The PDK used here is IHP SG13G2 with a modified .lib file: the timing, capacitance and power values were changed, while the .lef, .gds and wire RC files are unchanged. All results below are for the modified .lib, and differ from what the original PDK gives.

`src/rtl/booth_mult_seq.sv`:
```
// Sequential radix-2 Booth multiplier, signed or unsigned per transaction, one multiply in flight.
// Latency: out_valid rises WIDTH+1 cycles after the accepting edge; initiation interval WIDTH+3.
// Backpressure: in_ready low while busy or holding a result; result held until out_valid&out_ready.
module booth_mult_seq #(
    parameter int WIDTH = 16,
    parameter int CNT_W = $clog2(WIDTH + 2)
) (
    input  logic                 clk,
    input  logic                 rst,
    input  logic                 in_valid,
    output logic                 in_ready,
    input  logic [WIDTH-1:0]     a_in,
    input  logic [WIDTH-1:0]     b_in,
    input  logic                 is_signed,
    output logic                 out_valid,
    input  logic                 out_ready,
    output logic [2*WIDTH-1:0]   result,
    output logic                 busy
);
    localparam int N = WIDTH + 1;

    typedef enum logic [1:0] {
        IDLE,
        BUSY,
        DONE
    } state_t;

    state_t           state;
    logic [N-1:0]     acc;
    logic [N-1:0]     q_reg;
    logic [N-1:0]     m_reg;
    logic             q_m1;
    logic [CNT_W-1:0] cnt;

    logic [N-1:0]     a_ext;
    logic [N-1:0]     b_ext;
    logic [N-1:0]     sum;
    logic [N-1:0]     acc_nxt;
    logic [N-1:0]     q_nxt;
    logic             last_step;

    // One extra sign bit lets unsigned operands and the most-negative signed value share one datapath.
    always_comb begin
        a_ext = is_signed ? {a_in[WIDTH-1], a_in} : {1'b0, a_in};
        b_ext = is_signed ? {b_in[WIDTH-1], b_in} : {1'b0, b_in};

        sum = acc;
        unique case ({q_reg[0], q_m1})
            2'b01:   sum = acc + m_reg;
            2'b10:   sum = acc - m_reg;
            default: sum = acc;
        endcase

        acc_nxt = {sum[N-1], sum[N-1:1]};
        q_nxt   = {sum[0], q_reg[N-1:1]};
    end

    assign last_step = (cnt == CNT_W'(N - 1));

    always_ff @(posedge clk or negedge rst) begin
        if (!rst) begin
            state     <= IDLE;
            in_ready  <= 1'b1;
            out_valid <= 1'b0;
            busy      <= 1'b0;
            result    <= '0;
            cnt       <= '0;
            acc       <= '0;
            q_reg     <= '0;
            q_m1      <= 1'b0;
            m_reg     <= '0;
        end else begin
            unique case (state)
                IDLE: begin
                    if (in_valid && in_ready) begin
                        m_reg    <= a_ext;
                        q_reg    <= b_ext;
                        acc      <= '0;
                        q_m1     <= 1'b0;
                        cnt      <= '0;
                        state    <= BUSY;
                        in_ready <= 1'b0;
                        busy     <= 1'b1;
                    end
                end
                BUSY: begin
                    acc   <= acc_nxt;
                    q_reg <= q_nxt;
                    q_m1  <= q_reg[0];
                    cnt   <= cnt + CNT_W'(1);
                    if (last_step) begin
                        state     <= DONE;
                        busy      <= 1'b0;
                        out_valid <= 1'b1;
                        // Low 2*WIDTH bits of the post-shift {A,Q}.
                        result    <= {acc_nxt[N-3:0], q_nxt};
                    end
                end
                DONE: begin
                    if (out_ready) begin
                        state     <= IDLE;
                        out_valid <= 1'b0;
                        in_ready  <= 1'b1;
                    end
                end
                default: begin
                    state     <= IDLE;
                    in_ready  <= 1'b1;
                    out_valid <= 1'b0;
                    busy      <= 1'b0;
                end
            endcase
        end
    end

endmodule

```
`config.mk`:
```
export PLATFORM = ihp-sg13g2
export DESIGN_NAME = booth_mult_seq
export DESIGN_NICKNAME = d
export VERILOG_FILES = /design/src/rtl/booth_mult_seq.sv
export SDC_FILE = /design/constraint.sdc
export NUM_CORES = 1
export LEC_CHECK = 0
export ABC_AREA = 1
export BUFFER_PORTS_ARGS = -buffer_cell sg13g2_buf_4
export CAP_MARGIN = 15
export CELL_PAD_IN_SITES_DETAIL_PLACEMENT = 1
export CELL_PAD_IN_SITES_GLOBAL_PLACEMENT = 1
export CORE_MARGIN = 20
export CORE_UTILIZATION = 30
export DETAILED_ROUTE_END_ITERATION = 10
export GPL_ROUTABILITY_DRIVEN = 0
export LIB_FILES = /design/modified/sg13g2_stdcell_typ_1p20V_25C.lib
export PLACE_DENSITY_LB_ADDON = 0.1
export SKIP_LAST_GASP = 1
export SLEW_MARGIN = 0
export SYNTH_ARGS = -nofsm -noshare
export SYNTH_HDL_FRONTEND = slang
export SYNTH_SLANG_ARGS = --single-unit
```
`constraint.sdc`:
```
create_clock -name clk -period 1.9 [get_ports clk]
set_input_delay 0.19 -clock clk [delete_from_list [all_inputs] [get_ports clk]]
set_output_delay 0.19 -clock clk [all_outputs]
set_load 0.01 [all_outputs]
```
`ihp-sg13g2_excerpts/config.mk`:
```
# From ihp-sg13g2/config.mk (excerpt)
# A value set with ?= is a default, which the design's own settings replace.
export DONT_USE_CELLS += \
sg13g2_lgcp_1 \
sg13g2_sighold \
sg13g2_slgcp_1 \
sg13g2_dfrbp_2
export MIN_ROUTING_LAYER    ?= Metal2
export MAX_ROUTING_LAYER    ?= Metal5
```
`ihp-sg13g2_excerpts/tech.lef`:
```
# From ihp-sg13g2/lef/sg13g2_tech.lef (excerpt)
LAYER Metal2
  TYPE ROUTING ;
  DIRECTION VERTICAL ;
  PITCH 0.48 ;
  WIDTH 0.20 ;
END Metal2
LAYER Metal3
  TYPE ROUTING ;
  DIRECTION HORIZONTAL ;
  PITCH 0.42 ;
  WIDTH 0.20 ;
END Metal3
LAYER Metal4
  TYPE ROUTING ;
  DIRECTION VERTICAL ;
  PITCH 0.48 ;
  WIDTH 0.20 ;
END Metal4
LAYER Metal5
  TYPE ROUTING ;
  DIRECTION HORIZONTAL ;
  PITCH 0.42 ;
  WIDTH 0.20 ;
END Metal5
# From ihp-sg13g2/lef/sg13g2_stdcell.lef (excerpt)
SITE CoreSite
  CLASS CORE ;
  SIZE 0.48 BY 3.78 ;
END CoreSite
```
`ihp-sg13g2_excerpts/setRC.tcl`:
```
# From ihp-sg13g2/setRC.tcl (excerpt)
# Resistance in kohm and capacitance in pF, per um of wire. Final timing uses extracted values instead.
set_layer_rc -layer Metal2 -resistance 2.53519E-03 -capacitance 1.69121E-04
set_layer_rc -layer Metal3 -resistance 1.54329E-03 -capacitance 1.82832E-04
set_layer_rc -layer Metal4 -resistance 6.31424E-04 -capacitance 1.66454E-04
set_layer_rc -layer Metal5 -resistance 6.84051E-04 -capacitance 8.57431E-05
set_wire_rc -signal -resistance 2.07259E-03 -capacitance 1.73072E-04
set_wire_rc -clock -resistance 2.48603E-03 -capacitance 1.44812E-04
```
`ihp-sg13g2_excerpts/modified/cells.lib`:
```
/* Modified .lib (not the original IHP SG13G2 values) */
/* Excerpt of the modified library that the flow read. It holds, for a selection of cell families,
   the type with the most instances after synthesis of the first run. Some cells of the worst setup
   path after layout of the first run are included. Delay tables are given for some arcs of that
   path, cut to the rows and columns near its slews and loads. Of an arc's conditions, only those
   that set its delay on the path are kept. Further tables are examples, with their first few index
   points only. Everything else is left out. */
/* /design/modified/sg13g2_stdcell_typ_1p20V_25C.lib (modified) */
library (sg13g2_stdcell_typ_1p20V_25C) {
  delay_model : table_lookup;
  capacitive_load_unit (1,pf);
  leakage_power_unit : "1pW";
  time_unit : "1ns";
  voltage_unit : "1V";
  nom_voltage : 1.2;
  power_lut_template (POWER_7x7ds1) {
    variable_1 : input_transition_time;
    variable_2 : total_output_net_capacitance;
  }
  lu_table_template (TIMING_DELAY_7x7ds1) {
    variable_1 : input_net_transition;
    variable_2 : total_output_net_capacitance;
  }
  power_lut_template (passive_POWER_7x1ds1) {
    variable_1 : input_transition_time;
  }
  cell (sg13g2_a21o_1) {
    area : 12.7008;
    cell_leakage_power : 251.691;
    pin (X) {
      direction : "output";
      function : "((A1*A2)+B1)";
      max_capacitance : 0.3;
      timing () {
        related_pin : "A1";
        timing_sense : positive_unate;
        timing_type : combinational;
        cell_rise (TIMING_DELAY_7x7ds1) {
          index_1 ("0.0186, 0.0966, 0.174");
          index_2 ("0.001, 0.0234, 0.039");
          values ( \
            "0.092884, 0.174179, 0.224794", \
            "0.134139, 0.215578, 0.266169", \
            "0.163377, 0.246107, 0.296737" \
          );
        }
      }
    }
    pin (A1) {
      direction : "input";
      capacitance : 0.00285346;
      rise_capacitance : 0.00284548;
      fall_capacitance : 0.00286145;
    }
    pin (A2) {
      direction : "input";
      capacitance : 0.00294771;
      rise_capacitance : 0.00299396;
      fall_capacitance : 0.00290144;
    }
    pin (B1) {
      direction : "input";
      capacitance : 0.00276321;
      rise_capacitance : 0.00283076;
      fall_capacitance : 0.00269568;
    }
  }
  cell (sg13g2_and2_1) {
    area : 9.072;
    cell_leakage_power : 154.123;
    pin (X) {
      direction : "output";
      function : "(A*B)";
      max_capacitance : 0.3;
      timing () {
        related_pin : "A";
        timing_sense : positive_unate;
        timing_type : combinational;
        cell_rise (TIMING_DELAY_7x7ds1) {
          index_1 ("0.0186, 0.0966");
          index_2 ("0.001, 0.0234, 0.039");
          values ( \
            "0.0477342, 0.097259, 0.128725", \
            "0.0709108, 0.121136, 0.152548" \
          );
        }
      }
    }
    pin (A) {
      direction : "input";
      capacitance : 0.0021866;
      rise_capacitance : 0.00218816;
      fall_capacitance : 0.00218504;
    }
    pin (B) {
      direction : "input";
      capacitance : 0.00218106;
      rise_capacitance : 0.00222697;
      fall_capacitance : 0.00213516;
    }
  }
  cell (sg13g2_buf_1) {
    area : 7.2576;
    cell_leakage_power : 133.484;
    pin (X) {
      direction : "output";
      function : "A";
      max_capacitance : 0.3;
      timing () {
        related_pin : "A";
        timing_sense : positive_unate;
        timing_type : combinational;
        cell_rise (TIMING_DELAY_7x7ds1) {
          index_1 ("0.0186, 0.0966");
          index_2 ("0.001, 0.0234");
          values ( \
            "0.0417488, 0.0968646", \
            "0.0696984, 0.125352" \
          );
        }
      }
    }
    pin (A) {
      direction : "input";
      capacitance : 0.0026708;
      rise_capacitance : 0.00270542;
      fall_capacitance : 0.00263618;
    }
  }
  cell (sg13g2_dfrbpq_1) {
    area : 48.9888;
    cell_leakage_power : 704.512;
    pin (Q) {
      direction : "output";
      function : "IQ";
      max_capacitance : 0.3;
      timing () {
        related_pin : "CLK";
        timing_sense : non_unate;
        timing_type : rising_edge;
        cell_fall (TIMING_DELAY_7x7ds1) {
          index_1 ("0.0186, 0.0966, 0.174");
          index_2 ("0.0234, 0.039");
          values ( \
            "0.152656, 0.177924", \
            "0.180203, 0.20557", \
            "0.198638, 0.223978" \
          );
        }
      }
    }
    pin (CLK) {
      direction : "input";
      capacitance : 0.00307434;
      rise_capacitance : 0.00329598;
      fall_capacitance : 0.00281577;
      internal_power () {
        rise_power (passive_POWER_7x1ds1) {
          index_1 ("0.0186, 0.0966");
          values ( \
            "0.013919, 0.0134322" \
          );
        }
      }
    }
    pin (D) {
      direction : "input";
      capacitance : 0.00157578;
      rise_capacitance : 0.00156458;
      fall_capacitance : 0.00158699;
    }
    pin (RESET_B) {
      direction : "input";
      capacitance : 0.00564619;
      rise_capacitance : 0.00565721;
      fall_capacitance : 0.005637;
    }
    ff (IQ,IQN) {
      clear : "RESET_B'";
      clocked_on : "CLK";
      next_state : "D";
    }
  }
  cell (sg13g2_inv_1) {
    area : 5.4432;
    cell_leakage_power : 61.7431;
    pin (Y) {
      direction : "output";
      function : "!(A)";
      max_capacitance : 0.3;
    }
    pin (A) {
      direction : "input";
      capacitance : 0.00260938;
      rise_capacitance : 0.00265647;
      fall_capacitance : 0.0025623;
    }
  }
  cell (sg13g2_inv_2) {
    area : 7.2576;
    pin (Y) {
      direction : "output";
      function : "!(A)";
      max_capacitance : 0.6;
      timing () {
        related_pin : "A";
        timing_sense : negative_unate;
        timing_type : combinational;
        cell_rise (TIMING_DELAY_7x7ds1) {
          index_1 ("0.0186, 0.0966, 0.174");
          index_2 ("0.001, 0.0468");
          values ( \
            "0.0144843, 0.0682847", \
            "0.0272674, 0.10264", \
            "0.0334745, 0.129685" \
          );
        }
      }
    }
    pin (A) {
      direction : "input";
      capacitance : 0.00516414;
      rise_capacitance : 0.00525652;
      fall_capacitance : 0.00507175;
    }
  }
  cell (sg13g2_mux2_1) {
    area : 18.144;
    cell_leakage_power : 219.242;
    pin (X) {
      direction : "output";
      function : "(!S*A0)+(S*A1)";
      max_capacitance : 0.3;
      timing () {
        related_pin : "A0";
        timing_sense : positive_unate;
        timing_type : combinational;
        cell_rise (TIMING_DELAY_7x7ds1) {
          index_1 ("0.0186, 0.0966, 0.174");
          index_2 ("0.001, 0.0234");
          values ( \
            "0.0925374, 0.175255", \
            "0.134134, 0.217242", \
            "0.162441, 0.246594" \
          );
        }
      }
    }
    pin (A0) {
      direction : "input";
      capacitance : 0.00325324;
      rise_capacitance : 0.00330292;
      fall_capacitance : 0.00320355;
    }
    pin (A1) {
      direction : "input";
      capacitance : 0.00337499;
      rise_capacitance : 0.00342447;
      fall_capacitance : 0.00332551;
    }
    pin (S) {
      direction : "input";
      capacitance : 0.00590886;
      rise_capacitance : 0.00596301;
      fall_capacitance : 0.00585472;
    }
  }
  cell (sg13g2_nand2_1) {
    area : 7.2576;
    cell_leakage_power : 100.745;
    pin (Y) {
      direction : "output";
      function : "!(A*B)";
      max_capacitance : 0.3;
      internal_power () {
        related_pin : "B";
        rise_power (POWER_7x7ds1) {
          index_1 ("0.0186, 0.0966");
          index_2 ("0.001, 0.0234, 0.039");
          values ( \
            "0.00285804, 0.00307421, 0.00303805", \
            "0.00263453, 0.00287476, 0.00288238" \
          );
        }
      }
    }
    pin (A) {
      direction : "input";
      capacitance : 0.0024819;
      rise_capacitance : 0.00251777;
      fall_capacitance : 0.00244603;
    }
    pin (B) {
      direction : "input";
      capacitance : 0.00256118;
      rise_capacitance : 0.00266259;
      fall_capacitance : 0.00245977;
    }
  }
  cell (sg13g2_nand2_2) {
    area : 10.8864;
    pin (Y) {
      direction : "output";
      function : "!(A*B)";
      max_capacitance : 0.6;
      timing () {
        related_pin : "A";
        timing_sense : negative_unate;
        timing_type : combinational;
        cell_rise (TIMING_DELAY_7x7ds1) {
          index_1 ("0.0186, 0.0966");
          index_2 ("0.001, 0.0468, 0.078");
          values ( \
            "0.0143114, 0.0606852, 0.0910462", \
            "0.0272803, 0.0905464, 0.121961" \
          );
        }
      }
    }
    pin (A) {
      direction : "input";
      capacitance : 0.00480879;
      rise_capacitance : 0.00488843;
      fall_capacitance : 0.00472917;
    }
    pin (B) {
      direction : "input";
      capacitance : 0.00491329;
      rise_capacitance : 0.00511899;
      fall_capacitance : 0.0047076;
    }
  }
  cell (sg13g2_nor2_1) {
    area : 7.2576;
    cell_leakage_power : 132.678;
    pin (Y) {
      direction : "output";
      function : "!(A+B)";
      max_capacitance : 0.3;
      timing () {
        related_pin : "A";
        timing_sense : negative_unate;
        timing_type : combinational;
        cell_rise (TIMING_DELAY_7x7ds1) {
          index_1 ("0.0186, 0.0966");
          index_2 ("0.001, 0.0234");
          values ( \
            "0.0436258, 0.179834", \
            "0.068235, 0.212202" \
          );
        }
      }
    }
    pin (A) {
      direction : "input";
      capacitance : 0.00325353;
      rise_capacitance : 0.00322303;
      fall_capacitance : 0.00328402;
    }
    pin (B) {
      direction : "input";
      capacitance : 0.00312339;
      rise_capacitance : 0.00320226;
      fall_capacitance : 0.00304451;
    }
  }
  cell (sg13g2_o21ai_1) {
    area : 9.072;
    cell_leakage_power : 145.636;
    pin (Y) {
      direction : "output";
      function : "!((A1+A2)*B1)";
      max_capacitance : 0.3;
      timing () {
        related_pin : "B1";
        timing_sense : negative_unate;
        timing_type : combinational;
        when : "(!A1 * A2)";
        cell_rise (TIMING_DELAY_7x7ds1) {
          index_1 ("0.0186, 0.0966, 0.174");
          index_2 ("0.001, 0.0234, 0.039");
          values ( \
            "0.0196585, 0.0778973, 0.117113", \
            "0.037494, 0.110442, 0.150511", \
            "0.0468842, 0.137588, 0.180938" \
          );
        }
      }
      internal_power () {
        related_pin : "B1";
        rise_power (POWER_7x7ds1) {
          index_1 ("0.0186, 0.0966, 0.174");
          index_2 ("0.001, 0.0234");
          values ( \
            "0.00258921, 0.00337439", \
            "0.00235473, 0.00301353", \
            "0.00258143, 0.00279237" \
          );
        }
      }
    }
    pin (A1) {
      direction : "input";
      capacitance : 0.00404586;
      rise_capacitance : 0.00415702;
      fall_capacitance : 0.0039347;
    }
    pin (A2) {
      direction : "input";
      capacitance : 0.00400872;
      rise_capacitance : 0.00423305;
      fall_capacitance : 0.00378439;
    }
    pin (B1) {
      direction : "input";
      capacitance : 0.00385156;
      rise_capacitance : 0.00395954;
      fall_capacitance : 0.00374357;
    }
  }
  cell (sg13g2_or2_1) {
    area : 9.072;
    cell_leakage_power : 182.683;
    pin (X) {
      direction : "output";
      function : "(A+B)";
      max_capacitance : 0.3;
      timing () {
        related_pin : "A";
        timing_sense : positive_unate;
        timing_type : combinational;
        cell_rise (TIMING_DELAY_7x7ds1) {
          index_1 ("0.0186, 0.0966, 0.174");
          index_2 ("0.001, 0.0234, 0.039");
          values ( \
            "0.0394567, 0.0856387, 0.116042", \
            "0.0654713, 0.11202, 0.14246", \
            "0.0822479, 0.129405, 0.159816" \
          );
        }
      }
    }
    pin (A) {
      direction : "input";
      capacitance : 0.00318469;
      rise_capacitance : 0.0031725;
      fall_capacitance : 0.00319687;
    }
    pin (B) {
      direction : "input";
      capacitance : 0.00296328;
      rise_capacitance : 0.00303016;
      fall_capacitance : 0.0028964;
    }
  }
  cell (sg13g2_xnor2_1) {
    area : 14.5152;
    cell_leakage_power : 266.831;
    pin (Y) {
      direction : "output";
      function : "!(A^B)";
      max_capacitance : 0.3;
      timing () {
        related_pin : "B";
        timing_sense : non_unate;
        timing_type : combinational;
        cell_rise (TIMING_DELAY_7x7ds1) {
          index_1 ("0.0186, 0.0966, 0.174");
          index_2 ("0.001, 0.0234");
          values ( \
            "0.044783, 0.1712", \
            "0.0716671, 0.205412", \
            "0.0885277, 0.237972" \
          );
        }
      }
    }
    pin (A) {
      direction : "input";
      capacitance : 0.0069148;
      rise_capacitance : 0.00695563;
      fall_capacitance : 0.00687398;
    }
    pin (B) {
      direction : "input";
      capacitance : 0.00625862;
      rise_capacitance : 0.00628482;
      fall_capacitance : 0.00623242;
    }
  }
}
```
# results with the modified .lib
Yosys cells after proc, flatten, opt, wreduce, memory -nomap -nowiden --
Index checks and enable logic that the tools add are counted.
Cells by class: eq/ne operators 8, add/subtract/negate cells 3, bitwise operators 3, mux-type cells 23, shift operators 0, div/mod/pow operators 0, magnitude comparators 0, reduce and logical (&&, ||, !) cells 10, $mul 0
Operator list (count):
- $pmux 17 s2 | 3
- $mux 17 | 4
- $add 17x17->17 | 1
- $sub 17x17->17 | 1
- $reduce_and 3->1 | 4
- $pmux 5 s2 | 1
- $pmux 1 s3 | 3
- $mux 1 | 6
- $mux 2 | 3
- $ne 2x2->1 const B | 3
- $pmux 2 s3 | 1
- $reduce_and 2->1 | 3
- $add 5x1->5 const B | 1
- $eq 5x5->1 const B | 1
- $mux 5 | 1
- $eq 2x1->1 const B | 2
- $eq 2x2->1 const B | 2
- $not 1->1 | 3
- $logic_not 2->1 | 1
- $pmux 1 s2 | 1
- $reduce_bool 2->1 | 1
- $logic_and 1x1->1 | 1
Storage, ports and cells: memories 0, memory bits (writable) 0, bits of input ports 37, register bits 94, bits in latches 0, memory bits (read-only) 0, word-level logic and storage cells 57

Longest topological paths before layout --
Gate-level depths: netlist of the first run.
word-level depth 3, gate-level depth with buffers 32, mapped depth without buffers 32

Worst setup path after synthesis of the first run --
No wires, ideal clock.
path kind reg-to-reg, start point reg m_reg[0], end point reg acc[15], arrival time 1216 ps, data required time 1815 ps, path buffers 0, clock period less this slack 1301 ps, library setup time 85 ps, cell stages (with the launch flop) 30, path slack 599 ps, path through dfrbpq_1 > inv_4 > nand3_1 > inv_1 > nand2_2 > inv_2 > nand2_2 > inv_1 > nand2_2 > inv_2 > nand2_2 > inv_2 > nand2_2 > inv_1 > nand2_2 > inv_2 > nand2_2 > inv_2 > nand3_1 > nand3b_1 > nand2b_1 > nand2_2 > xnor2_1 > nand2b_1 > nand2_1 > nand2b_2 > nand2_2 > nand2_1 > nand3b_1 > nand2_1
Between the ends: cells in the longest elaborated chain, start to end 3
RTL lines:
- start: declaration | line 31 | logic [N-1:0] m_reg;
- start signal: assignment | line 76 | m_reg <= a_ext;
- $sub 17x17->17 / $add 17x17->17 (equally long branches) | line 50, 49
- $pmux 17 s2 (*) | line 48 | unique case ({q_reg[0], q_m1})
- $pmux 17 s2 (*) | line 73 | unique case (state)
- end signal: assignment | line 87 | acc <= acc_nxt;
- end: declaration | line 29 | logic [N-1:0] acc;
Every way passes the cells marked *; elsewhere a longest branch is shown, timed or not. A chain may end at the register's enable or synchronous reset.

Worst setup path after layout of the first run --
start point reg m_reg[0], end point reg result[30]
Between the ends: cells in the longest elaborated chain, start to end 2
RTL lines:
- $sub 17x17->17 / $add 17x17->17 (equally long branches) | line 50, 49
- $pmux 17 s2 (*) | line 48
- end signal: assignment | line 96 | result <= {acc_nxt[N-3:0], q_nxt};
- end: declaration | line 17 | output logic [2*WIDTH-1:0] result,
Marked as above.

Cells and area after synthesis of the first run, for the excerpt's cell types --
Cells by type:
- nand2_1 | count 210, area 1524.1 um^2
- o21ai_1 | count 113, area 1025.1 um^2
- dfrbpq_1 | count 93, area 4556.0 um^2
- inv_1 | count 76, area 413.7 um^2
- buf_1 | count 25, area 181.4 um^2
- xnor2_1 | count 18, area 261.3 um^2
- nand2_2 | count 15, area 163.3 um^2
- a21o_1 | count 12, area 152.4 um^2
- inv_2 | count 7, area 50.8 um^2
- or2_1 | count 6, area 54.4 um^2
- nor2_1 | count 2, area 14.5 um^2
- mux2_1 | count 1, area 18.1 um^2
- and2_1 | count 1, area 9.1 um^2
- other types (10) | count 64, area 645.9 um^2
- all cells | count 643, area 9070.2 um^2

Slew, load and delay along the final worst setup path of the first run --
Loads are pin plus wire capacitance. Wire resistance can move a delay away from a plain table lookup.
Launch: path kind reg-to-reg, launch clock arrival 0.2666 ns
Arcs:
- dfrbpq_1 | pins CLK -> Q, edge in and out rise -> fall, wire delay to the input 0.0000 ns, slew at the input 0.0238 ns, fanout 6, load 0.0338 pF, cell delay 0.1711 ns
- inv_4 | pins A -> Y, edge in and out fall -> rise, wire delay to the input 0.0002 ns, slew at the input 0.0796 ns, fanout 2, load 0.0117 pF, cell delay 0.0310 ns
- nand3_1 | pins B -> Y, edge in and out rise -> fall, wire delay to the input 0.0000 ns, slew at the input 0.0241 ns, fanout 2, load 0.0090 pF, cell delay 0.0727 ns
- inv_1 | pins A -> Y, edge in and out fall -> rise, wire delay to the input 0.0001 ns, slew at the input 0.0674 ns, fanout 1, load 0.0058 pF, cell delay 0.0400 ns
- nand2_2 | pins A -> Y, edge in and out rise -> fall, wire delay to the input 0.0000 ns, slew at the input 0.0320 ns, fanout 2, load 0.0091 pF, cell delay 0.0349 ns
- inv_2 | pins A -> Y, edge in and out fall -> rise, wire delay to the input 0.0001 ns, slew at the input 0.0300 ns, fanout 1, load 0.0055 pF, cell delay 0.0220 ns
- nand2_2 | pins A -> Y, edge in and out rise -> fall, wire delay to the input 0.0000 ns, slew at the input 0.0166 ns, fanout 2, load 0.0081 pF, cell delay 0.0298 ns
- nand2_1 | pins A -> Y, edge in and out fall -> rise, wire delay to the input 0.0001 ns, slew at the input 0.0277 ns, fanout 1, load 0.0075 pF, cell delay 0.0312 ns
- xnor2_1 | pins B -> Y, edge in and out rise -> rise, wire delay to the input 0.0001 ns, slew at the input 0.0337 ns, fanout 2, load 0.0163 pF, cell delay 0.1373 ns
- xor2_1 | pins B -> X, edge in and out rise -> rise, wire delay to the input 0.0003 ns, slew at the input 0.1523 ns, fanout 2, load 0.0138 pF, cell delay 0.1860 ns
- nand2_2 | pins B -> Y, edge in and out rise -> fall, wire delay to the input 0.0001 ns, slew at the input 0.1313 ns, fanout 3, load 0.0106 pF, cell delay 0.0620 ns
- nand2_1 | pins A -> Y, edge in and out fall -> rise, wire delay to the input 0.0001 ns, slew at the input 0.0372 ns, fanout 1, load 0.0055 pF, cell delay 0.0291 ns
- [... 2 more ...]
- nand3_1 | pins A -> Y, edge in and out rise -> fall, wire delay to the input 0.0001 ns, slew at the input 0.0298 ns, fanout 2, load 0.0087 pF, cell delay 0.0664 ns
- nand2_1 | pins A -> Y, edge in and out fall -> rise, wire delay to the input 0.0001 ns, slew at the input 0.0651 ns, fanout 2, load 0.0068 pF, cell delay 0.0387 ns
- nand3_1 | pins A -> Y, edge in and out rise -> fall, wire delay to the input 0.0001 ns, slew at the input 0.0314 ns, fanout 2, load 0.0103 pF, cell delay 0.0737 ns
- nand2_2 | pins A -> Y, edge in and out fall -> rise, wire delay to the input 0.0001 ns, slew at the input 0.0739 ns, fanout 2, load 0.0066 pF, cell delay 0.0307 ns
- nand3_1 | pins A -> Y, edge in and out rise -> fall, wire delay to the input 0.0001 ns, slew at the input 0.0236 ns, fanout 2, load 0.0087 pF, cell delay 0.0649 ns
- nand2_1 | pins A -> Y, edge in and out fall -> rise, wire delay to the input 0.0001 ns, slew at the input 0.0654 ns, fanout 2, load 0.0110 pF, cell delay 0.0488 ns
- nand2_1 | pins A -> Y, edge in and out rise -> fall, wire delay to the input 0.0001 ns, slew at the input 0.0424 ns, fanout 1, load 0.0035 pF, cell delay 0.0338 ns
- nand2_1 | pins A -> Y, edge in and out fall -> rise, wire delay to the input 0.0000 ns, slew at the input 0.0251 ns, fanout 1, load 0.0037 pF, cell delay 0.0227 ns
- nand2_1 | pins B -> Y, edge in and out rise -> fall, wire delay to the input 0.0000 ns, slew at the input 0.0216 ns, fanout 1, load 0.0032 pF, cell delay 0.0315 ns
- nand2_1 | pins A -> Y, edge in and out fall -> rise, wire delay to the input 0.0000 ns, slew at the input 0.0244 ns, fanout 2, load 0.0081 pF, cell delay 0.0314 ns
- nand3_1 | pins A -> Y, edge in and out rise -> fall, wire delay to the input 0.0001 ns, slew at the input 0.0411 ns, fanout 1, load 0.0122 pF, cell delay 0.0849 ns
- o21ai_1 | pins B1 -> Y, edge in and out fall -> rise, wire delay to the input 0.0002 ns, slew at the input 0.0973 ns, fanout 1, load 0.0021 pF, cell delay 0.0411 ns
At the end point: arrival time 1.7510 ns, data required time 2.0759 ns, path slack 0.3249 ns

# results with the modified .lib
==> results of run 1 <==
[report_power, final]
part / switching [W] / internal, W
clock: 0.000670 / 0.00146
sequential: 0.000348 / 0.00499
combinational: 0.00238 / 0.00226
[worst min-delay path: cells and delay by family]
family	cells	cell delay [ns]
simple gates	1	0.02
buf+inv	1	0.05
compound gates	1	0.03
[cell usage after synthesis]
cell	number
xor2_1	3
dfrbpq_1	93
inv_1	76
xnor2_1	18
nand3_1	38
inv_2	7
or2_1	6
and2_1	1
buf_1	25
mux2_1	1
nand3b_1	4
nor2_1	2
o21ai_1	113
nand4_1	1
a21oi_1	4
nand2b_1	9
buf_8	1
a21o_1	12
buf_4	2
inv_4	1
nand2b_2	1
nand2_1	210
nand2_2	15
[area by class of cell]
type / count / share of cell area
Sequential cell: 93 / 0.4136
Multi-Input combinational cell: 438 / 0.3454
Timing Repair Buffer: 121 / 0.1273
Clock buffer: 20 / 0.07050
Inverter: 84 / 0.04316
[stage by stage]
stage	std cells	hold slack (ns)
global placement	736	0.2012
CTS	756	0.02877
global route	756	0.02482
floorplan	643	0.1939
finish	756	0.04393
detailed placement	736	0.2031
[cells by family (layout without fill, tap and decap cells)]
group,count (synthesis),count (layout),synth area share
AO/OA/AOI/OAI,129,129,0.1338
XOR/XNOR,21,21,0.03361
buffers and inverters,112,225,0.07822
flip-flops,93,93,0.5023
multiplexers,1,1,0.002000
AND/OR/NAND/NOR,287,287,0.2501
[worst max path at each step]
stage                             to  depth (start not counted)  slack, ns      from
final                     result[30]                         25       0.32  m_reg[0]
after global routing      result[30]                         31       0.12      q_m1
after CTS                 result[30]                         31       0.31      q_m1
after detailed placement  result[30]                         31       0.32      q_m1
after global placement    result[30]                         28       0.35  m_reg[0]
after floorplan              acc[15]                         29       0.60  m_reg[0]
[metal layers]
metal | vias up | part of all wire
Metal1 | 2328 | -
Metal2 | 2000 | 0.55
Metal3 | 20 | 0.44
Metal4 | 0 | 0.011
Metal5 | - | 0
==> run summary, run 1 <==
The flow ran to the end, but the final reports show violations. The checks that failed: fanout limit. The setup clock skew after layout was 0.009743 ns.

In the routed layout, each cell is associated on average with a via count of 5.751. Fraction of Metal3 tracks used by global routing: 0.09544. The core region is 29470 µm².

From left edge to right edge, the die measures 213.9 µm. The register with the most flip-flops in the layout has 32 of them. The CTS clock-pin slew for the worst setup and hold paths is 0.03 ns. The worst setup path is launched from a flip-flop.

The buffering stage count on the worst path with inverters included is 3, and the final critical path time including I/O delays and setup is 1.575 ns. The terminus of the critical flop-to-flop path is result[30]. Detailed routing placed a total of 220 µm of wire on Metal4. The flop and latch count out of synthesis was 93; the pin count of the biggest net entering global routing was 17. The run gives 45 as the number of standard-cell rows in the floorplan. Data arrives at the worst endpoint at 1.75 ns. By startpoint and endpoint, the worst setup path is classified as reg2reg.

The hold-critical path endpoint is m_reg[14]. After clock tree synthesis, the flow added hold-fix buffers numbering 0. Max-cap violations in this run came to 0.

The tightest min-delay check is of the in2reg type. Number of search-and-repair iterations in the first detailed-routing pass: 4. The total global-route track usage was 0.05928.

In this run the static leakage power is 1167 nW. The clock drives 93 sinks. The final critical-path setup slack is 0.3249 ns.

Power spread over the standard cell area amounts to 1100 nW/µm². The final net count was 792. The tools report the area of combinational cells with multiple inputs as 3805 µm². The initial core utilization was 0.3077.

The most used routing layer in global routing was Metal2. At the placement stage, the worst setup path has a slack of 0.3164 ns. The floorplan step defined a die boundary enclosing 45740 µm².

The count of input and output buffers came out at 71. For this design, the slowest cell found on the critical path is xor2_1. Area fraction of the dominant cell type after synthesis: 0.5023. Pin placement for this block handled 72 I/O pins. Across the whole layout, storage elements account for 4556 µm².

Setup repair after global routing left no endpoint under its margin. Period utilization: 0.8290. The cell sitting at the root of the clock tree is a buf_8. At the pin with the least slew margin, the transition time is 0.2264 ns. After synthesis, the cell types taking the most area are dfrbpq_1 50%, nand2_1 17%, o21ai_1 11%. Timing would allow up to 634.9 MHz.

Among the stages of the critical path, the cell type that occurs most often is nand2_1. Dominant cell type by area after synthesis: dfrbpq_1. Count of routing violations after the opening detailed-route iteration: 121. For the number of library cell types mapped by synthesis, the log shows 23.

The number of antenna violations at the first check in global routing is 0, and the total wire length is 19240 µm. Setup violations remaining at the end of the flow were counted as 0. The tools report the remaining antenna violation count as 0. The post-synthesis instance total was 643. The startpoint identified for the worst register-to-register timing path is m_reg[0]. The logs give 0.1474 for the Metal2 track demand over resource and 0 for the overflow left after global routing. Most common cell after layout, fill and taps aside: nand2_1.

The later pin in the worst-skew pair is clocked with a latency of 0.27 ns. In this run the cell area of the synthesized design comes to 9070 µm². The run gives 0.9097 as the worst max-slew margin expressed relative to the limit.

After detailed routing, the wire length on Metal2 is 10520 µm. For the fill cell instance count of the final layout, the log shows 2108. Summed over all failing endpoints, the final setup total negative slack is 0 ns. When the netlist entered floorplanning its net count stood at 680.

Among cell families on the critical path, the largest total delay comes from simple AND/OR/NAND/NOR gates. The first global-routing pass estimated 30970 µm of wire. Overall power consumption after layout is estimated at 0.01212 W.

The core occupancy in the finished layout was 0.3737. Across the VDD grid, the largest voltage drop is 33850 µV. Wire segments on Metal3 add up to 8500 µm in the final route.

Post-CTS timing repair inserted 0 buffers for setup. The finished cells cover 11020 µm². The H-tree generated during clock tree synthesis spans 4 levels.

The instance count along the most critical hold path was 3; the number of diodes added for antenna fixing was 0. For the number of pins with negative max-slew slack in the final report, the log shows 0. The worst hold path begins at a_in[14]. Metal4 usage: 0. The hold violation count in the final report was 0. The post-synthesis sequential area ratio was 0.5023.

Averaged over all synthesized cells, the footprint is 14.11 µm². The number of gates resized after CTS was 0. Compared with the post-synthesis result, the final layout area differs by 21.44%. In the layout the commonest cells are 210 x nand2_1, 113 x o21ai_1, 93 x dfrbpq_1, 76 x inv_1, 72 x buf_4.

The worst setup path is captured at a flip-flop. Dividing the detail-routed wire length by the instance count gives 25.44 µm. Summed over all nets, the half-perimeter wirelength after detailed placement is 15460 µm. The total clock buffers created by CTS is 17. Number of global-route vias before repair: 4790.

The largest single stage delay on the critical path is 0.19 ns. The maximum fanout along the worst path works out to 6. STA puts the critical path data required time at 2.08 ns. The max-fanout violation count is 1, and the chip height is 213.9 µm. For this run, design rule violations remaining after detail routing come to 0. Ratio of cells with drive above 1 in the final layout: 0.1548. For the maximum number of buffers from clock root to sink, the log shows 2.

The count of synthesis-stage warnings from yosys is 1. The routed layout has 4348 vias. During tapcell insertion the tool placed 0 well taps.

The standard cell area after detailed placement came out at 10240 µm². The reg-to-reg setup timing slack came out at 0.32 ns. The worst reg-to-reg path cell count was 25. TritonCTS built the clock tree.
(Power assumes the default switching activity.)
==> inputs of run 2 (changes only) <==
clock period = 1.5 ns   (was 1.9 ns; I/O delays follow)
# results with the modified .lib
==> run 2 against run 1 <==
Effect of this change:
- the run ends with fanout limit, setup timing unresolved
- critical path depth did not move
- die area did not move
- worst hold slack got worse by 0.024 ns
==> run summary, run 2 (synthesis gave the netlist of run 1 again) <==
The flow ran to the end, but the final reports show violations. The final reports fail on fanout limit, setup timing. The path with the worst hold slack has its endpoint at m_reg[0].

The worst reg-to-reg path cell count is 25 (unchanged). Peak supply drop: 31050 µV (-8.3%). The worst setup path is captured at a flip-flop. The total power per unit cell area was 1385 nW/µm² (+26%). The worst max-slew margin expressed relative to the limit was 0.8984 (-0.01131); the total Metal3 wirelength after detailed routing was 8473 µm (-0.32%).

The tools report the placed instance count as 757 (+2.9%). For the reg-to-reg setup timing slack, the log shows -0.03 ns (-0.36 ns). The library cells used most frequently in the layout, excluding fill and tap cells, are 187 x nand2_1, 113 x o21ai_1, 90 x dfrbpq_1, 83 x buf_1, 72 x buf_4. The type of element launching the critical path was a flip-flop. The floorplan die area is 45740 µm² (unchanged), and the total clock buffers created by CTS is 17 (unchanged).

The CTS clock-pin slew for the worst setup and hold paths came out at 0.03 ns (about the same). The startpoint of the tightest hold check path was a_in[0]. The maximum number of buffers from clock root to sink was 2 (unchanged).

Maximum fanout along the worst path: 2 (-4). For the number of H-tree levels, the log shows 4 (unchanged). The logs give 0 (unchanged) for the number of tapcells and 0 (unchanged) for the hold violation count in the final report. For the max-fanout violation count, the log shows 1 (unchanged). The instance count along the most critical hold path was 3 (unchanged); the number of flip-flops in the largest register was 32 (unchanged).

The logs give 11070 µm (+5.3%) for the wire length the detailed router placed on Metal2 and 0 (unchanged) for the overflow left after global routing. The category of the most critical setup path was reg2reg. For the worst-case setup slack after placement, the log shows -0.03381 ns (-0.3502 ns).

The static leakage is 1135 nW (-2.8%), and the number of diodes added for antenna fixing is 0 (unchanged). The run gives 224 µm (+1.8%) as the amount of wire on Metal4 after detailed routing. The ratio of cells with drive above 1 in the final layout is 0.1931 (+0.03831), and the final instance count without filler cells is 808 (+6.9%). The setup clock skew after layout is 0.006035 ns (-0.003707 ns), and the total power of the final layout is 0.01616 W (+33%). The tools report the number of standard-cell rows in the floorplan as 45 (unchanged). The logs give 0 (unchanged) for the number of pins with negative max-slew slack in the final report and 0 (unchanged) for the number of antenna violations at the first check in global routing.

The number of maximum-capacitance constraint violations came out at 0 (unchanged). The number of search-and-repair iterations in the first detailed-routing pass came out at 5 (+1). Setup repair after global routing could not meet its margin everywhere.

Most common cell after layout, fill and taps aside: nand2_1. The period utilization came out at 1.022 (+0.1929). CTS root buffer: buf_8. The DRC violations left was 0 (unchanged); the half-perimeter wire length after detailed placement was 15720 µm (+1.7%). TritonCTS built the clock tree.

Class of the tightest hold or removal check: in2reg. The remaining antenna violation count is 0 (unchanged). The final net count was 844 (+6.6%); the number of clock sinks was 93 (unchanged).

The transition time of the tightest slew-check pin was 0.2548 ns (+0.02835 ns); the initial core utilization was 0.3077 (unchanged). The pin count of the biggest net entering global routing is 17 (unchanged), and the area added between synthesis and finish is 28.65%. The highest attainable clock frequency came out at 652.4 MHz (+2.8%). The final critical-path setup slack was -0.03280 ns (-0.3577 ns). The number of global-route vias before repair is 4847 (+1.2%), and the count of input and output buffers is 71 (unchanged). The run gives 72 (unchanged) as the number of primary I/O pins. Terminus of the critical flop-to-flop path: result[31]. The detailed-route wire length per cell was 24.47 µm (-3.8%).

The chip height is 213.9 µm (unchanged), and the placeable core region is 29470 µm² (unchanged). The run gives 7 (+7) as the number of setup violations in the final report. The total number of vias came out at 4463 (+2.6%).

The clock latency reported for the late side of the worst-skew pair is 0.26 ns (about the same), and the total wire length is 19770 µm (+2.8%). The number of vias per cell after detailed routing came out at 5.524 (-4.0%). The logs give 31660 µm (+2.2%) for the first-pass GRT wire length and 0.05988 (+0.0005990) for the total global-route track usage. The count of routing violations after the opening detailed-route iteration is 172 (+42%), and the worst hold slack is 0.01989 ns (-0.02404 ns).

For the data arrival at the endpoint of the critical path, the log shows 1.71 ns (-0.04 ns). The die width is 213.9 µm (unchanged), and the required time of the worst setup path is 1.68 ns (-0.40 ns). The final critical path time including I/O delays and setup was 1.533 ns (-0.04226 ns). In this run the critical register-to-register path is launched from m_reg[1].
==> run 2: cell count changes in the layout (fill, tap and decap cells not counted), moves of 2 or more <==
cell	before	now
dlygate4sd3_1	0	12
buf_2	4	6
nand2_1	210	187
buf_8	1	4
buf_1	48	83
dfrbpq_2	0	3
nand2_2	15	38
inv_2	7	12
inv_1	76	70
dfrbpq_1	93	90
==> run 2: per-stage QoR <==
step / util / setup TNS (ns) / instance area [µm²]
floorplan: - / 0 / 9070
finish: 0.3959 / -0.1349 / 11670
CTS: 0.3885 / 0 / 11450
global placement: 0.3530 / -0.05722 / 10400
global route: 0.3959 / -2.373 / 11670
detailed placement: 0.3530 / -0.1448 / 10400
==> run 2: per-layer routing <==
| layer | track usage | up-vias | share of wire |
|---|---|---|---|
| Metal1 | - | 2435 | - |
| Metal2 | 0.1511 | 1992 | 0.56 |
| Metal3 | 0.09468 | 36 | 0.43 |
| Metal4 | 0 | 0 | 0.011 |
| Metal5 | 0 | - | 0 |
==> run 2: critical path: stages, from the launching register on <==
cell and delay [ns]:
dfrbpq_2 0.14, inv_2 0.03, nand3_1 0.08, inv_1 0.04, nand2_2 0.04, nand2_1 0.04
xnor2_1 0.11, xor2_1 0.15, nand2_1 0.06, nand2_2 0.03, nand2_2 0.03, buf_1 0.06
nand3_1 0.04, nand3_1 0.07, nand2_1 0.05, nand3_1 0.09, nand2_2 0.04, nand3_1 0.07
nand2_2 0.03, nand3_1 0.06, nand2_1 0.04, nand2_2 0.03, nand2_2 0.02, nand3_1 0.06
nand3_1 0.03, nand2_1 0.03
==> run 2: where the power goes <==
group / switching [W] / internal (W) / total, W
logic: 0.00332 / 0.00335 / 0.00667
clock network: 0.000853 / 0.00184 / 0.00270
registers: 0.000453 / 0.00634 / 0.00679
==> run 2: cell type report <==
type | instances | area, µm²
fillers | 2118 | 17810
flip-flops and latches | 93 | 4561
multi-input cells | 438 | 3899
repair buffers | 173 | 1941
clock buffers | 20 | 776.6
inverters | 84 | 489.9
==> run 2: worst max path at each step <==
stage                     startpoint          to  slack, ns  cells after the start
after floorplan             m_reg[0]     acc[15]       0.20                     29
after global placement      m_reg[2]  result[28]      -0.02                     27
after detailed placement    m_reg[2]  result[28]      -0.03                     27
after CTS                   m_reg[0]     acc[11]     0.0002                     27
after global routing        m_reg[0]     acc[14]      -0.19                     28
final                       m_reg[1]  result[31]      -0.03                     25
==> run 2: what timing repair did <==
item | CTS | global route
hold endpoints to repair | 11 | 1
hold buffers | 11 | 1
resized for setup | 13 | 24
pin swaps | 9 | 20
setup buffers | 6 | 14
setup endpoints to repair | 7 | 17
==> inputs of run 3 (changes only) <==
CAP_MARGIN = 5   (was 15)
CORE_MARGIN = 25   (was 20)
# results with the modified .lib
==> run 3 against run 2 <==
Effect of this change:
- the run still ends with fanout limit, setup timing unresolved
- clock power about the same
- sequential power hardly changed
- final area increased by 0.61%
- routed wire length increased by 1.6%
- non-clock buffer count up 14
- worst hold slack better by 0.0042 ns
- clock skew hardly changed
- flip-flop and latch count unchanged
- maximum frequency shrank 2.4%
- setup slack got worse by 0.037 ns
- utilization up 0.24 points
- register-to-register slack got worse by 0.04 ns
- highest routed layer unchanged
==> run summary, run 3 (synthesis gave the netlist of run 1 again) <==
The logs give 20090 µm (+1.6%) for the total wire length and 4 (unchanged) for the number of H-tree levels. The final critical-path setup slack is -0.07004 ns (-0.03724 ns), and the buffering stage count on the worst path with inverters included is 14 (+11). Worst hold slack: 0.02410 ns (+0.004205 ns). In this run the most critical hold path is launched from a_in[2]. The CTS clock-pin slew for the worst setup and hold paths was 0.03 ns (about the same). On the critical path, the stage with the largest delay is an instance of dfrbpq_2. Walking the worst path, the cells encountered are inv_1 -> nand2_2 -> buf_1 -> buf_1 -> buf_1 -> buf_1 -> buf_1 -> buf_1 -> buf_1 -> buf_1 -> buf_1 -> buf_1 -> buf_1 -> nand2_1 -> inv_2 -> buf_2 -> a21o_1 -> o21ai_1 -> o21ai_1.

The cell-internal power came out at 0.01159 W (+0.45%). The placeable core region is 29470 µm² (unchanged), and the transition time of the tightest slew-check pin is 0.3430 ns (+0.08820 ns). The run gives 45 (unchanged) as the number of standard-cell rows in the floorplan.

The critical path's top delay family was buffers and inverters. The highest attainable clock frequency was 636.9 MHz (-2.4%). For the peak supply drop, the log shows 47330 µV (+52%).

Switching power of the nets: 0.004604 W (-0.42%). The first-pass GRT wire length was 32340 µm (+2.1%). The run gives 17 (unchanged) as the total clock buffers created by CTS. The number of maximum-capacitance constraint violations was 0 (unchanged); the number of search-and-repair iterations in the first detailed-routing pass was 4 (-1). The tools report the static leakage as 1128 nW (-0.66%). The final critical path time including I/O delays and setup was 1.570 ns (+0.03724 ns).

By instance count, the cell type seen most on the critical path is buf_1. The CTS root buffer is buf_8. The total number of vias was 4519 (+1.3%); the remaining antenna violation count was 0 (unchanged). For the required time of the worst setup path, the log shows 1.67 ns (about the same). The logs give 15860 µm (+0.88%) for the half-perimeter wire length after detailed placement and 0.167 (about the same) for the portion of total power attributed to the clock network. The number of diodes added for antenna fixing was 0 (unchanged).

The number of vias per cell after detailed routing works out to 5.498 (-0.47%). The tools report the logic gate share of total power as 0.415 (+0.002). The tools report the overflow left after global routing as 0 (unchanged).

TritonCTS built the clock tree. In the layout the commonest cells are 189 x nand2_1, 113 x o21ai_1, 95 x buf_1, 90 x dfrbpq_1, 72 x inv_1. The tools report the setup clock skew after layout as 0.005898 ns (-0.0001378 ns). The tools report the initial core utilization as 0.3077 (unchanged). The final reports fail on fanout limit, setup timing. The number of global-route vias before repair was 4932 (+1.8%); the number of clock sinks was 93 (unchanged).

The logs give 0 (unchanged) for the DRC violations left and 858 (+1.7%) for the final net count. Setup repair after global routing could not meet its margin everywhere. For the worst max-slew margin expressed relative to the limit, the log shows 0.8632 (-0.03517). The area growth from synthesis to layout is 29.43%. STA classifies the critical path startpoint as a flip-flop. The count of input and output buffers is 71 (unchanged). The tools report the maximum number of buffers from clock root to sink as 2 (unchanged). The worst hold path terminates at m_reg[2]. The logs give 153 (-11%) for the count of routing violations after the opening detailed-route iteration and 0.27 ns (about the same) for the clock latency reported for the late side of the worst-skew pair. The detailed-route wire length per cell came out at 24.44 µm (-0.12%). The library cell used most frequently in the layout, excluding fill and tap cells, is nand2_1. In this run the critical register-to-register path is launched from q_m1. Number of tapcells: 0 (unchanged). The tools report the max-fanout violation count as 1 (unchanged). The worst reg-to-reg path cell count works out to 19 (-24%). Ratio of cells with drive above 1 in the final layout: 0.1849 (-0.008154). The run gives 0 (unchanged) as the number of pins with negative max-slew slack in the final report.

The total power of the final layout was 0.01619 W (+0.20%). The worst register-to-register path ends at acc[9]. The number of setup violations in the final report is 7 (unchanged), and the total power per unit cell area is 1379 nW/µm² (-0.40%). The chip height came out at 223.9 µm (+4.7%). The period utilization is 1.047 (+0.02483). The worst hold path belongs to the class in2reg. The number of flip-flops in the largest register was 32 (unchanged). The data arrival at the endpoint of the critical path is 1.74 ns (+0.03 ns), and the hold violation count in the final report is 0 (unchanged). Total global-route track usage: 0.05491 (-0.004971).

The power share of the sequential group was 0.418 (-0.002); the largest stage delay on the critical path was 0.14 ns (about the same). Maximum fanout along the worst path: 8 (+6). The number of antenna violations at the first check in global routing is 0 (unchanged). Core occupancy in the finished layout: 0.3983 (+0.002400). The number of primary I/O pins came out at 72 (unchanged).

The pin count of the biggest net entering global routing came out at 17 (unchanged). For the floorplan die area, the log shows 50120 µm² (+9.6%). The flow ran to the end, but the final reports show violations. Reg-to-reg setup timing slack: -0.07 ns (-0.04 ns). The switching power as a share of total power is 0.2844 (-0.001769), and the die width is 223.9 µm (+4.7%). The critical path in this run is classified as reg2reg. The instance count along the most critical hold path is 3 (unchanged). The worst setup path is captured at a flip-flop.
-- run 3: worst min-delay path, cell delays in order --
cell and delay [ns]:
buf_4 0.05, nand2_1 0.03, o21ai_1 0.03
-- run 3: per-layer routing --
metal,vias up,track usage,wire length (µm)
Metal1,2461,-,-
Metal2,2036,0.1383,11470
Metal5,-,0,0
Metal4,0,0.001030,181
Metal3,22,0.08584,8440
-- run 3: repair_timing --
item,in CTS,in global routing
hold buffers,12,2
pin swaps,4,20
setup buffers,8,22
hold endpoints to repair,12,2
cloned,0,0
setup endpoints to repair,7,16
resized for setup,12,22
-- run 3: per-stage QoR --
step | instance area (µm²) | worst slack [ns] | cells | TNS (ns)
after floorplan | 9070 | 0.1993 | 643 | 0
after global placement | 10410 | -0.01807 | 758 | -0.03001
after detailed placement | 10410 | -0.06436 | 758 | -0.1547
after CTS | 11470 | -0.004270 | 798 | -0.006778
after global routing | 11740 | -0.1880 | 822 | -2.759
final | 11740 | -0.07004 | 822 | -0.2547
-- run 3: area by class of cell --
class	count	area [µm²]
inverter	84	482.6
sequential	93	4561
fill	2119	17740
multi-input combinational	438	3892
clock buffer	20	776.6
timing repair buffer	187	2027
-- run 3: how the worst max path moves through the flow --
| stage | start | end | slack (ns) | cells past startpoint |
|---|---|---|---|---|
| 3_5_place_dp | m_reg[0] | result[28] | -0.06 | 27 |
| 3_3_place_gp | m_reg[0] | result[28] | -0.02 | 27 |
| 2_1_floorplan | m_reg[0] | acc[15] | 0.20 | 29 |
| 5_1_grt | m_reg[0] | acc[15] | -0.19 | 28 |
| 4_1_cts | m_reg[2] | acc[15] | -0.004 | 28 |
| 6_report | q_m1 | acc[9] | -0.07 | 19 |
-- run 3: power groups by stage --
stage,Sequential (W),Clock [W],Combinational (W)
2_1_floorplan,0.00674,0,0.00430
3_3_place_gp,0.00679,0,0.00613
3_5_place_dp,0.00682,0,0.00624
4_1_cts,0.00680,0.00277,0.00640
5_1_grt,0.00688,0.00287,0.00755
6_report,0.00678,0.00270,0.00671
